$ cat src/rtl/sram_ctrl_pkg.sv
// Shared types and sizes for the SRAM bank controller.
// Widths match the sky130 32x256 macro; they are not meant to be changed independently.
package sram_ctrl_pkg;

  localparam int SRAM_ADDR_W  = 8;
  localparam int SRAM_DATA_W  = 32;
  localparam int SRAM_MASK_W  = 4;
  localparam int SRAM_DEPTH   = 256;
  localparam int RSP_DEPTH    = 2;

  typedef enum logic {
    INIT = 1'b0,
    RUN  = 1'b1
  } state_e;

  typedef struct packed {
    logic                   we;
    logic [SRAM_MASK_W-1:0] wmask;
    logic [SRAM_ADDR_W-1:0] addr;
    logic [SRAM_DATA_W-1:0] wdata;
  } sram_req_t;

endpackage

$ cat src/rtl/sram_rsp_fifo.sv
// Small synchronous FIFO that holds captured read data until the requester takes it.
// Storage resets to zero so the head reads as 0 straight out of reset.
module sram_rsp_fifo #(
  parameter int DATA_W = 32,
  parameter int DEPTH  = 2
) (
  input  logic                         clk,
  input  logic                         rst_n,
  input  logic                         push,
  input  logic                         pop,
  input  logic [DATA_W-1:0]            din,
  output logic [DATA_W-1:0]            dout,
  output logic                         full,
  output logic                         empty,
  output logic [$clog2(DEPTH+1)-1:0]   count
);

  localparam int PTR_W = (DEPTH > 1) ? $clog2(DEPTH) : 1;
  localparam int CNT_W = $clog2(DEPTH+1);

  logic [DATA_W-1:0] mem [DEPTH];
  logic [PTR_W-1:0]  wr_ptr;
  logic [PTR_W-1:0]  rd_ptr;
  logic              do_push;
  logic              do_pop;

  assign empty   = (count == '0);
  assign full    = (count == CNT_W'(DEPTH));
  assign dout    = mem[rd_ptr];
  assign do_pop  = pop && !empty;
  // A push into a full FIFO is only legal when the head leaves in the same cycle.
  assign do_push = push && (!full || do_pop);

  always_ff @(posedge clk) begin
    if (!rst_n) begin
      wr_ptr <= '0;
      rd_ptr <= '0;
      count  <= '0;
      for (int i = 0; i < DEPTH; i++) begin
        mem[i] <= '0;
      end
    end else begin
      if (do_push) begin
        mem[wr_ptr] <= din;
        wr_ptr      <= (wr_ptr == PTR_W'(DEPTH-1)) ? '0 : wr_ptr + 1'b1;
      end
      if (do_pop) begin
        rd_ptr <= (rd_ptr == PTR_W'(DEPTH-1)) ? '0 : rd_ptr + 1'b1;
      end
      case ({do_push, do_pop})
        2'b10:   count <= count + 1'b1;
        2'b01:   count <= count - 1'b1;
        default: count <= count;
      endcase
    end
  end

endmodule

$ cat src/rtl/sram_bank_ctrl.sv
// Request/response front end for one sky130 32x256 SRAM macro: zero-fills the array
// after reset, then turns valid/ready requests into port-0 accesses with buffered reads.
module sram_bank_ctrl
  import sram_ctrl_pkg::*;
#(
  parameter bit CLEAR_ON_RESET = 1'b1,
  parameter int ADDR_W         = SRAM_ADDR_W,
  parameter int DATA_W         = SRAM_DATA_W
) (
  input  logic              clk_i,
  input  logic              rst_ni,
  input  logic              req_valid_i,
  output logic              req_ready_o,
  input  logic              req_we_i,
  input  logic [3:0]        req_wmask_i,
  input  logic [ADDR_W-1:0] req_addr_i,
  input  logic [DATA_W-1:0] req_wdata_i,
  output logic              rsp_valid_o,
  input  logic              rsp_ready_i,
  output logic [DATA_W-1:0] rsp_rdata_o,
  output logic              init_done_o,
  output logic              sram_clk0_o,
  output logic              sram_csb0_o,
  output logic              sram_web0_o,
  output logic [3:0]        sram_wmask0_o,
  output logic [ADDR_W-1:0] sram_addr0_o,
  output logic [DATA_W-1:0] sram_din0_o,
  input  logic [DATA_W-1:0] sram_dout0_i,
  output logic              sram_clk1_o,
  output logic              sram_csb1_o,
  output logic [ADDR_W-1:0] sram_addr1_o
);

  // state | meaning
  // INIT  | zero-fill sweep, one full-word write per cycle, requests blocked
  // RUN   | serve requests; reads return through the response FIFO

  state_e            state;
  state_e            state_next;
  logic [ADDR_W-1:0] init_cnt;
  logic [ADDR_W-1:0] init_cnt_next;
  logic              inflight;
  logic              accept;
  logic              rd_accept;
  logic              pop;
  logic              fifo_full;
  logic              fifo_empty;
  logic [1:0]        fifo_count;
  logic [2:0]        credit_used;
  sram_req_t         req;

  assign req = '{we: req_we_i, wmask: req_wmask_i, addr: req_addr_i, wdata: req_wdata_i};

  assign sram_clk0_o  = clk_i;
  assign sram_clk1_o  = clk_i;
  assign sram_csb1_o  = 1'b1;
  assign sram_addr1_o = '0;

  assign init_done_o = (state == RUN);
  assign rsp_valid_o = !fifo_empty;
  assign pop         = rsp_valid_o && rsp_ready_i;

  // A slot freed by this cycle's pop is reusable immediately; without that credit a
  // steady read stream with a ready consumer would stall every other cycle.
  assign credit_used = 3'(fifo_count) + 3'(inflight) - 3'(pop);

  always_ff @(posedge clk_i) begin
    if (!rst_ni) begin
      if (CLEAR_ON_RESET) begin
        state <= INIT;
      end else begin
        state <= RUN;
      end
      init_cnt <= '0;
      inflight <= 1'b0;
    end else begin
      state    <= state_next;
      init_cnt <= init_cnt_next;
      inflight <= rd_accept;
    end
  end

  always_comb begin
    state_next    = state;
    init_cnt_next = init_cnt;
    req_ready_o   = 1'b0;
    accept        = 1'b0;
    rd_accept     = 1'b0;
    sram_csb0_o   = 1'b1;
    sram_web0_o   = 1'b0;
    sram_wmask0_o = '0;
    sram_addr0_o  = '0;
    sram_din0_o   = '0;

    case (state)
      INIT: begin
        sram_csb0_o   = 1'b0;
        sram_web0_o   = 1'b0;
        sram_wmask0_o = 4'hF;
        sram_addr0_o  = init_cnt;
        if (init_cnt == ADDR_W'(SRAM_DEPTH-1)) begin
          state_next = RUN;
        end else begin
          init_cnt_next = init_cnt + 1'b1;
        end
      end

      RUN: begin
        req_ready_o = (credit_used < 3'(RSP_DEPTH));
        accept      = req_valid_i && req_ready_o;
        rd_accept   = accept && !req.we;
        if (accept) begin
          sram_csb0_o  = 1'b0;
          sram_web0_o  = !req.we;
          sram_addr0_o = req.addr;
          if (req.we) begin
            sram_wmask0_o = req.wmask;
            sram_din0_o   = req.wdata;
          end
        end
      end

      default: state_next = INIT;
    endcase
  end

  sram_rsp_fifo #(
    .DATA_W (DATA_W),
    .DEPTH  (RSP_DEPTH)
  ) u_rsp_fifo (
    .clk   (clk_i),
    .rst_n (rst_ni),
    .push  (inflight),
    .pop   (pop),
    .din   (sram_dout0_i),
    .dout  (rsp_rdata_o),
    .full  (fifo_full),
    .empty (fifo_empty),
    .count (fifo_count)
  );

  // Capture arriving at a full buffer with nothing leaving would lose read data.
  assert property (@(posedge clk_i) disable iff (!rst_ni) !(inflight && fifo_full && !pop));

endmodule
$ cat config.mk
export PLATFORM = ihp-sg13g2
export DESIGN_NAME = sram_bank_ctrl
export DESIGN_NICKNAME = d
export VERILOG_FILES = /design/src/rtl/sram_ctrl_pkg.sv /design/src/rtl/sram_rsp_fifo.sv /design/src/rtl/sram_bank_ctrl.sv
export SDC_FILE = /design/constraint.sdc
export NUM_CORES = 1
export LEC_CHECK = 0
export BUFFER_PORTS_ARGS = -buffer_cell sg13g2_buf_2
export CAP_MARGIN = 25
export CORE_MARGIN = 22
export CORE_UTILIZATION = 41
export CTS_CLUSTER_SIZE = 7
export DETAILED_ROUTE_END_ITERATION = 10
export PLACE_DENSITY_LB_ADDON = 0.25
export SLEW_MARGIN = 20
export SYNTH_ARGS = -nofsm -noshare
export SYNTH_HDL_FRONTEND = slang
export SYNTH_HIERARCHICAL = 1
export SYNTH_SLANG_ARGS = --single-unit
$ cat constraint.sdc
create_clock -name clk_i -period 2.22 [get_ports clk_i]
set_input_delay 0.666 -clock clk_i [delete_from_list [all_inputs] [get_ports clk_i]]
set_output_delay 0.666 -clock clk_i [all_outputs]
set_load 0.01 [all_outputs]
==> metrics.md, run 1 <==
| Metric | Value |
|---|---|
| Outcome | `finished with violations` |
| Violated checks | `max-fanout violations` |
| Synth area leader | `dfrbpq_1` |
| Die Y | `183 um` |
| Root buffer cell | `buf_4` |
| Largest net degree at the start of global routing | `17` |
| Finish-stage setup viols | `0` |
| GRT Resource Usage Total | `0.0750` |
| DRT Pass-1 Iters | `4` |
| Layout cell share with drive strength beyond 1 | `0.242` |
| N_taps | `0` |
| Arr. time, crit path | `1480 ps` |
| Seq/Total Area, Yosys | `0.491` |
| Worst-path fanout max | `16` |
| Share of the synthesized area in the top cell type | `0.491` |
| Non-filler cells, final | `832` |
| CP Launch Type | `clock port` |
| PD cells | `295 nW/um^2` |
| Filler cells | `1133` |
| Critical path's slowest cell | `buf_4` |
| Yosys warns | `4` |
| Initial antenna violation count | `0` |
| Port Buffer Count | `163` |
| Synth cell types | `33` |
| CP bufs+invs | `3` |
| Max_slew headroom | `0.901` |
| DRT iter0 DRCs | `157` |
| CP Cell Sequence | `buf_4 > buf_8 > buf_2` |
| WL final | `18800 um` |
| Least-Margin Pin Slew | `249 ps` |
| Max-fanout violation count | `1` |
| Core Area | `18800 sq um` |
| Placed wire-length estimate | `15100 um` |
| Avg Vias per Cell | `4.91` |
| Clock Latency Late Sink | `330 ps` |
| Max Slew Vio Count | `0` |
| Fmax | `469 MHz` |
| Required @ worst endpoint | `1550 ps` |
| Total clock buffers created by CTS | `17` |
| Syn-to-layout area delta | `31.3%` |
| Cell area after synthesis | `7880 sq um` |
| N_diodes | `0` |
| Crit share post-route | `0.967` |
| Synth top area cells | `dfrbpq_1 (49%), o21ai_1 (13%), nand2_1 (13%), buf_8 (5.1%), and2_1 (4.1%)` |
| VDD IR max | `5020 uV` |
| Synthesis-stage register bit count | `79` |
| H-tree depth | `4` |
| Final Hold Vio Count | `0` |
| Static leakage | `0.572 uW` |
| Top Family by Delay on Critical Path | `buffers and inverters` |
| Total grt overflow | `0` |
| Initial Util | `0.419` |
| Max-Cap Viols | `0` |
| Setup TNS | `0 ps` |
| CP Capture Type | `primary output` |
| # DRC | `0` |
| Hold Path Class | `register to register` |
| Cells after Synth | `533` |
| Cells after DPL | `798` |
| Antenna Nets Post-Route | `0` |
| Wire per inst | `22.6 um` |
| CTS tree | `built` |
| Clk buf depth | `2` |
| Width of the die | `183 um` |
| Min cycle time layout | `2150 ps` |
| Placer Congestion | `0.550` |
| Top Ports | `173` |
| Ys flop type | `dfrbpq_1` |
| Worst Setup Path Type | `clock port to primary output` |
| FP Rows | `36` |
| Die footprint | `33300 sq um` |
| Nets | `900` |
| Clock skew | `5.26 ps` |
| Synthesized area per cell | `14.8 sq um` |
| Reg clk slew, reported paths | `40 ps` |
| Vias in the first global route | `4209` |
| First-pass GRT wire length | `28400 um` |
| Vias | `4087` |
| CP max stage delay | `160 ps` |
## cells in the final DEF, fill, tap and decap left out, types with 2 or more instances in the layout
| cell | instances |
|---|---|
| nand2_1 | 143 |
| and2_1 | 36 |
| nand3b_1 | 2 |
| nor3_1 | 3 |
| a21o_1 | 4 |
| nor2_2 | 2 |
| tielo | 8 |
| buf_8 | 18 |
| nor4_2 | 3 |
| nand3_1 | 14 |
| dfrbpq_1 | 77 |
| nand2b_1 | 4 |
| or2_1 | 3 |
| dfrbpq_2 | 2 |
| buf_2 | 169 |
| nor2b_1 | 5 |
| nor2_1 | 8 |
| tiehi | 80 |
| buf_1 | 54 |
| a21oi_1 | 11 |
| nand4_1 | 2 |
| inv_1 | 58 |
| o21ai_1 | 115 |
## cell type report
class	instances	area, sq um	share of cell area
clock buffers	19	410	0.0396
tie cells	88	639	0.0618
multi-input cells	364	3140	0.304
clock inverters	15	81.6	0.00789
inverters	44	241	0.0233
flip-flops and latches	79	3870	0.375
repair buffers	223	1950	0.189
## state kept, by name, indices dropped and copies added, names as in the netlist, named ones only
register and count:
u_rsp_fifo/rd_ptr 1, inflight 1, u_rsp_fifo/count 2, init_cnt 8, u_rsp_fifo/wr_ptr 1, u_rsp_fifo/mem 64, init_done_o 1
## cells by family after synthesis
| family | after synthesis | share of synthesized area |
|---|---|---|
| buffers and inverters | 87 | 0.110 |
| other | 3 | 0.00276 |
| and+or+nand+nor | 230 | 0.236 |
| xor gates and xnor gates | 2 | 0.00369 |
| muxes | 1 | 0.00253 |
| AOI/OAI and AO/OA | 131 | 0.153 |
| DFF | 79 | 0.491 |
## final timing paths
check	cells past startpoint	start	slack [ps]	end
worst min register to register	1	init_cnt[2]	290	init_cnt[2]
worst min-delay path	1	init_cnt[2]	290	init_cnt[2]
worst max-delay path	3	clk_i	70	sram_clk1_o
worst max register to register	10	u_rsp_fifo/count[1]	740	u_rsp_fifo/mem[1][22]
## Yosys cell counts, drive strengths merged, types with 4 or more instances
library cell,count
and2,36
a21o,4
a21oi,12
nand3,14
nand2,144
inv,44
buf,41
o21ai,115
nand2b,5
nor2,10
dfrbpq,79
nor4,4
nor2b,5
## power by group
part	switching, uW	total [uW]	internal (uW)
Clock	434	1020	581
Combinational	62.5	109	45.9
Sequential	2.37	1930	1930
## timing repair
item,in CTS,in global routing
pin swaps,0,1
hold buffers,0,0
setup endpoints to repair,25,25
setup buffers,0,2
gates resized for setup,2,6
## routing by layer
metal   vias up  GRT usage  routed length, um
Metal4        2          0                217
Metal3       58      0.106               7110
Metal1     2267          -                  -
Metal5        -          0                  4
Metal2     1760      0.206              11500
## stage by stage
stage / hold WS, ps / total power (uW) / setup WS (ps) / cell area [sq um] / utilization
after floorplan: 259 / 2020 / 149 / 8490 / -
after global placement: 277 / 2080 / 66.7 / 9820 / 0.522
after detailed placement: 282 / 2090 / 13.6 / 9820 / 0.522
after CTS: 293 / 3080 / 14.3 / 10300 / 0.547
after global routing: 310 / 3150 / -10.8 / 10300 / 0.550
final: 287 / 3050 / 73.6 / 10300 / 0.550
No activity file was read; power rests on OpenSTA's default activity.
==> inputs of run 2 (changes only) <==
ABC_AREA = 1   (was unset)
==> metrics.md, run 2 <==
| Metric | Value |
|---|---|
| # DRC | `0` |
| Synth cell types | `27` |
| DRT iter0 DRCs | `145` |
| Clk buf depth | `2` |
| Finish-stage setup viols | `0` |
| Crit share post-route | `0.967` |
| Initial Util | `0.421` |
| Synth area leader | `dfrbpq_1` |
| Vias | `4029` |
| Final Instance Area | `11000 sq um` |
| Ys flop type | `dfrbpq_1` |
| Die footprint | `33700 sq um` |
| N_diodes | `0` |
| Hold Path Class | `register to register` |
| FP Rows | `36` |
| DRT Pass-1 Iters | `4` |
| Register with the most flip-flops | `u_rsp_fifo/mem` |
| Synth top area cells | `dfrbpq_1 (49%), o21ai_1 (8.0%), mux2_1 (7.3%), inv_1 (5.6%), nand2_1 (5.4%)` |
| PD cells | `338 nW/um^2` |
| Max-Cap Viols | `0` |
| Static leakage | `0.564 uW` |
| Cell area after synthesis | `7980 sq um` |
| Cells after DPL | `766` |
| Max Slew Vio Count | `0` |
| Unrepaired setup endpoints after global routing | `yes` |
| R2r startpoint | `u_rsp_fifo/count[0]` |
| Yosys warns | `4` |
| Total clock buffers created by CTS | `17` |
| Outcome | `finished with violations` |
| Worst r2r path cells | `7` |
| Placed wire-length estimate | `15600 um` |
| Filler cells | `1038` |
| Non-filler cells, final | `800` |
| Cells after Synth | `511` |
| GRT Resource Usage Total | `0.0772` |
| Width of the die | `183 um` |
| Clock Latency Late Sink | `300 ps` |
| Worst-path fanout max | `8` |
| CP Cell Sequence | `buf_16 > inv_8 > nor2_2 > nand3_1 > a21oi_2 > nand2_2 > buf_8 > buf_16 > nor3_2 > buf_2` |
| Avg Vias per Cell | `5.04` |
| Largest net degree at the start of global routing | `17` |
| Required @ worst endpoint | `1550 ps` |
| VDD IR max | `7940 uV` |
| Arr. time, crit path | `1480 ps` |
| Max-fanout violation count | `1` |
| Synthesized area per cell | `15.6 sq um` |
| Vias in the first global route | `4289` |
| Root buffer cell | `buf_8` |
| Fmax | `466 MHz` |
| Antenna Nets Post-Route | `0` |
| Port Buffer Count | `163` |
| Layout cell share with drive strength beyond 1 | `0.304` |
| Post-DP Area | `10000 sq um` |
| Flop-to-flop setup slack | `780 ps` |
| Largest regs | `u_rsp_fifo/mem: 64 flops, init_cnt: 8 flops, u_rsp_fifo/count: 2 flops` |
| Total grt overflow | `0` |
| Min-delay src | `u_rsp_fifo/rd_ptr` |
| Final Hold Vio Count | `0` |
| N_taps | `0` |
| Seq/Total Area, Yosys | `0.485` |
| WL final | `19100 um` |
| Most numerous cell in the Yosys netlist | `inv_1` |
| Worst Setup Path Type | `primary input to primary output` |
| Top Family by Delay on Critical Path | `buffers and inverters` |
| CP Capture Type | `primary output` |
| H-tree depth | `4` |
| Min cycle time layout | `2150 ps` |
| Synthesis-stage register bit count | `79` |
| First-pass GRT wire length | `29200 um` |
| CP bufs+invs | `5` |
| Commonest cells after routing, fill and taps aside | `buf_2 (171), inv_1 (95), tiehi (80), dfrbpq_1 (79), o21ai_1 (70)` |
| Share of the synthesized area in the top cell type | `0.485` |
| Least-Margin Pin Slew | `285 ps` |
| Syn-to-layout area delta | `38.0%` |
| Core Area | `18900 sq um` |
| Clock skew | `8.77 ps` |
| Wire per inst | `23.9 um` |
| Top Ports | `173` |
| Leading cell type in the layout, fill and taps excluded | `buf_2` |
| CTS tree | `built` |
| Placer Congestion | `0.606` |
| Violated checks | `max-fanout violations` |
| Worst path most repeated cell | `buf_16` |
| Die Y | `183 um` |
| Synth cell count leaders | `inv_1 (82), dfrbpq_1 (79), o21ai_1 (70)` |
| Initial antenna violation count | `0` |
| Critical path's slowest cell | `buf_2` |
| Hold Crit Depth | `1` |
| CP max stage delay | `120 ps` |
| CP Launch Type | `primary input` |
| Reg clk slew, reported paths | `30 ps` |
| Nets | `868` |
| R2R Path End | `u_rsp_fifo/mem[1][18]` |
| Max_slew headroom | `0.886` |
| Max FFs per register | `64` |
==> run 2: cell types whose count changed after synthesis, moves of 28 or more <==
cell,previous run,this run
nand3_1,14,42
and2_1,36,1
nand2_1,143,59
mux2_1,0,32
inv_1,43,82
o21ai_1,115,70
==> run 2: worst max-delay path by stage <==
stage	from	endpoint	slack, ps	cells after the start
2_1_floorplan	rsp_ready_i	sram_din0_o[11]	270	8
3_3_place_gp	rsp_ready_i	sram_din0_o[13]	60	10
3_5_place_dp	rsp_ready_i	sram_din0_o[18]	20	10
4_1_cts	rsp_ready_i	sram_din0_o[18]	20	10
5_1_grt	rsp_ready_i	sram_din0_o[21]	-1	10
6_report	rsp_ready_i	sram_din0_o[21]	70	10
==> run 2: layout make-up <==
class	instances	area [sq um]	share of cell area
clock buffer	20	782	0.0711
timing repair buffer	215	2020	0.184
multi-input combinational	301	3150	0.286
tie	88	639	0.0580
sequential	79	3870	0.352
inverter	83	470	0.0427
clock inverter	14	76.2	0.00693
==> run 2: worst reg2reg max path, delay by kind of cell (launching register included) <==
kind | cells | stage delay, ps
simple gates | 3 | 460
buf+inv | 2 | 320
flops | 1 | 260
compound gates | 2 | 270
==> run 2: timing repair <==
item                       in CTS  in global routing
setup endpoints to repair       0                 26
setup buffers                   0                  2
hold buffers                    0                  0
gates resized for setup         0                 19
==> run 2: logic make-up after synthesis <==
family,synth area share
AO/OA/AOI/OAI,0.0976
multiplexers,0.0728
other,0.00273
XOR/XNOR,0.00546
buffers and inverters,0.121
flip-flops,0.485
AND/OR/NAND/NOR,0.215
==> run 2: per-layer routing <==
metal,global-route usage,routed length (um)
Metal4,0,79
Metal3,0.129,8910
Metal2,0.186,10100
Metal5,0,0
==> run 2: power by group <==
| group | switching (uW) | internal, uW | total, uW |
|---|---|---|---|
| combinational | 84.6 | 64.0 | 149 |
| sequential | 3.12 | 1930 | 1930 |
| clock | 511 | 1130 | 1640 |
| total | 598 | 3130 | 3720 |
==> run 2: through the flow <==
stage	worst slack (ps)	power, uW	hold WS [ps]	utilization	setup TNS, ps
after global placement	62.4	2110	274	0.528	0
final	73.8	3720	285	0.581	0
after global routing	-1.48	3830	299	0.581	-1.48
after detailed placement	21.6	2120	280	0.528	0
after floorplan	269	2050	263	-	0
after CTS	17.5	3730	288	0.572	0
==> inputs of run 3 (changes only) <==
CAP_MARGIN = 15   (was 25)
clock period = 2 ns   (was 2.22 ns; I/O delays follow)
==> metrics.md, run 3 (same netlist as run 2, synthesis figures left out) <==
| Metric | Value |
|---|---|
| N_diodes | `0` |
| Max-Cap Viols | `0` |
| Root buffer cell | `buf_8` |
| Critical path launch point | `rsp_ready_i` |
| Largest net degree at the start of global routing | `17` |
| Switching portion of total power | `0.160` |
| Largest regs | `u_rsp_fifo/mem: 64 flops, init_cnt: 8 flops, u_rsp_fifo/count: 2 flops` |
| Total grt overflow | `0` |
| R2R Path End | `u_rsp_fifo/mem[0][6]` |
| GRT Resource Usage Total | `0.0786` |
| Outcome | `finished with violations` |
| Required @ worst endpoint | `1400 ps` |
| Worst r2r path cells | `8` |
| Hold path endpoint | `u_rsp_fifo/rd_ptr` |
| Vias | `4010` |
| Unrepaired setup endpoints after global routing | `yes` |
| N_taps | `0` |
| Core Area | `18900 sq um` |
| CTS Hold Bufs | `0` |
| Finish-stage setup viols | `21` |
| Width of the die | `183 um` |
| Non-filler cells, final | `800` |
| Vias in the first global route | `4340` |
| Final Instance Area | `11200 sq um` |
| Cells after DPL | `766` |
| Max Slew Vio Count | `0` |
| DRT Pass-1 Iters | `4` |
| Pint | `3480 uW` |
| Metal3 wire length | `8950 um` |
| First-pass GRT wire length | `29500 um` |
| Setup TNS | `-266 ps` |
| Clk buf depth | `2` |
| Violated checks | `max-fanout violations, negative setup slack` |
| Post-DP Area | `10000 sq um` |
| Flop-to-flop setup slack | `630 ps` |
| CP Capture Type | `primary output` |
| PD cells | `371 nW/um^2` |
| Port Buffer Count | `163` |
| Leading cell type in the layout, fill and taps excluded | `buf_2` |
| Metal4 routed WL | `234 um` |
| R2r startpoint | `u_rsp_fifo/count[0]` |
| Final worst slack | `-33.0 ps` |
| Max-fanout violation count | `1` |
| Die Y | `183 um` |
| Clock skew | `5.05 ps` |
| Die footprint | `33700 sq um` |
| Initial Util | `0.421` |
| Worst hold margin | `283 ps` |
| CTS tree | `built` |
| Min cycle time layout | `2030 ps` |
| Top Layer Used | `Metal4` |
| VDD IR max | `10100 uV` |
| Logic pwr share | `0.042` |
| Syn-to-layout area delta | `39.8%` |
| Clock share of power | `0.440` |
| Top Ports | `173` |
| WL final | `19400 um` |
| Antenna Nets Post-Route | `0` |
| Placed wire-length estimate | `15400 um` |
| Fin util | `0.589` |
| Worst-path fanout max | `6` |
| Switch Pwr | `664 uW` |
| Nets | `868` |
| Layout cell share with drive strength beyond 1 | `0.320` |
| Commonest cells after routing, fill and taps aside | `buf_2 (168), inv_1 (95), tiehi (80), dfrbpq_1 (77), o21ai_1 (70)` |
| Wire per inst | `24.3 um` |
| Least-Margin Pin Slew | `256 ps` |
| Filler cells | `1054` |
| Min-delay src | `u_rsp_fifo/rd_ptr` |
| FP Rows | `36` |
| Static leakage | `0.554 uW` |
| CP Launch Type | `primary input` |
| DRT iter0 DRCs | `209` |
| Total clock buffers created by CTS | `17` |
| Register with the most flip-flops | `u_rsp_fifo/mem` |
| Hold Crit Depth | `1` |
| Crit share post-route | `1.02` |
| Max FFs per register | `64` |
| Arr. time, crit path | `1430 ps` |
| Initial antenna violation count | `0` |
| Max_slew headroom | `0.898` |
| Placer Congestion | `0.603` |
| Reg clk slew, reported paths | `30 ps` |
| Final Hold Vio Count | `0` |
| Clock Latency Late Sink | `300 ps` |
| Sequential share of power | `0.519` |
| DRT Metal2 WL | `10200 um` |
| Fmax | `492 MHz` |
| Avg Vias per Cell | `5.01` |
| # DRC | `0` |
| Hold Path Class | `register to register` |
| H-tree depth | `4` |
| Worst Setup Path Type | `primary input to primary output` |
[run 3: changes by cell type in the layout (fill, tap and decap cells not counted)]
cell,before,now
buf_1,37,33
dfrbpq_1,79,77
buf_16,18,19
dfrbpq_2,0,2
buf_2,171,168
nor3_2,23,30
buf_4,5,9
nor3_1,16,9
buf_8,4,6
[run 3: timing repair]
item                       in CTS  in global routing
pin swaps                       4                  1
gates resized for setup        29                  4
gates cloned                    0                  0
setup endpoints to repair      44                 46
setup buffers                   2                  0
[run 3: worst max-delay path by stage]
| stage | to | slack, ps | cells after the start |
|---|---|---|---|
| global route | sram_din0_o[11] | -120 | 10 |
| global placement | sram_din0_o[16] | -10 | 9 |
| CTS | sram_din0_o[11] | -30 | 10 |
| finish | sram_wmask0_o[0] | -30 | 10 |
| detailed placement | sram_din0_o[22] | -190 | 10 |
| floorplan | sram_din0_o[11] | 180 | 8 |
[run 3: cell type report]
cell class / instances / area (sq um) / share of cell area
inverter: 83 / 470 / 0.0421
tie: 88 / 639 / 0.0573
multi-input combinational: 301 / 3200 / 0.287
sequential: 79 / 3870 / 0.347
timing repair buffer: 215 / 2120 / 0.190
clock buffer: 20 / 782 / 0.0701
clock inverter: 14 / 76.2 / 0.00683
[run 3: power groups by stage]
stage,sequential (uW),combinational (uW),clock [uW]
floorplan,2170,83.7,26.2
global placement,2170,144,34.1
global route,2150,192,1920
CTS,2150,167,1850
finish,2150,173,1820
detailed placement,2170,146,34.1
[run 3: metrics by stage]
step	worst slack, ps	power, uW
6_report	-33.0	4140
4_1_cts	-33.4	4170
2_1_floorplan	181	2280
3_3_place_gp	-14.0	2340
5_1_grt	-123	4250
3_5_place_dp	-195	2350
[run 3: per-layer routing]
metal   vias up  global-route usage
Metal5        -                   0
Metal3       51               0.128
Metal1     2193                   -
Metal2     1766               0.194
Metal4        0                   0
[run 3: critical path, cell delays in order]
cell and delay, ps:
buf_16 50, inv_8 20, nor2_2 70, nand3_1 100, a21oi_2 90, nand2_2 100
buf_8 110, buf_16 80, o21ai_1 90, buf_2 120
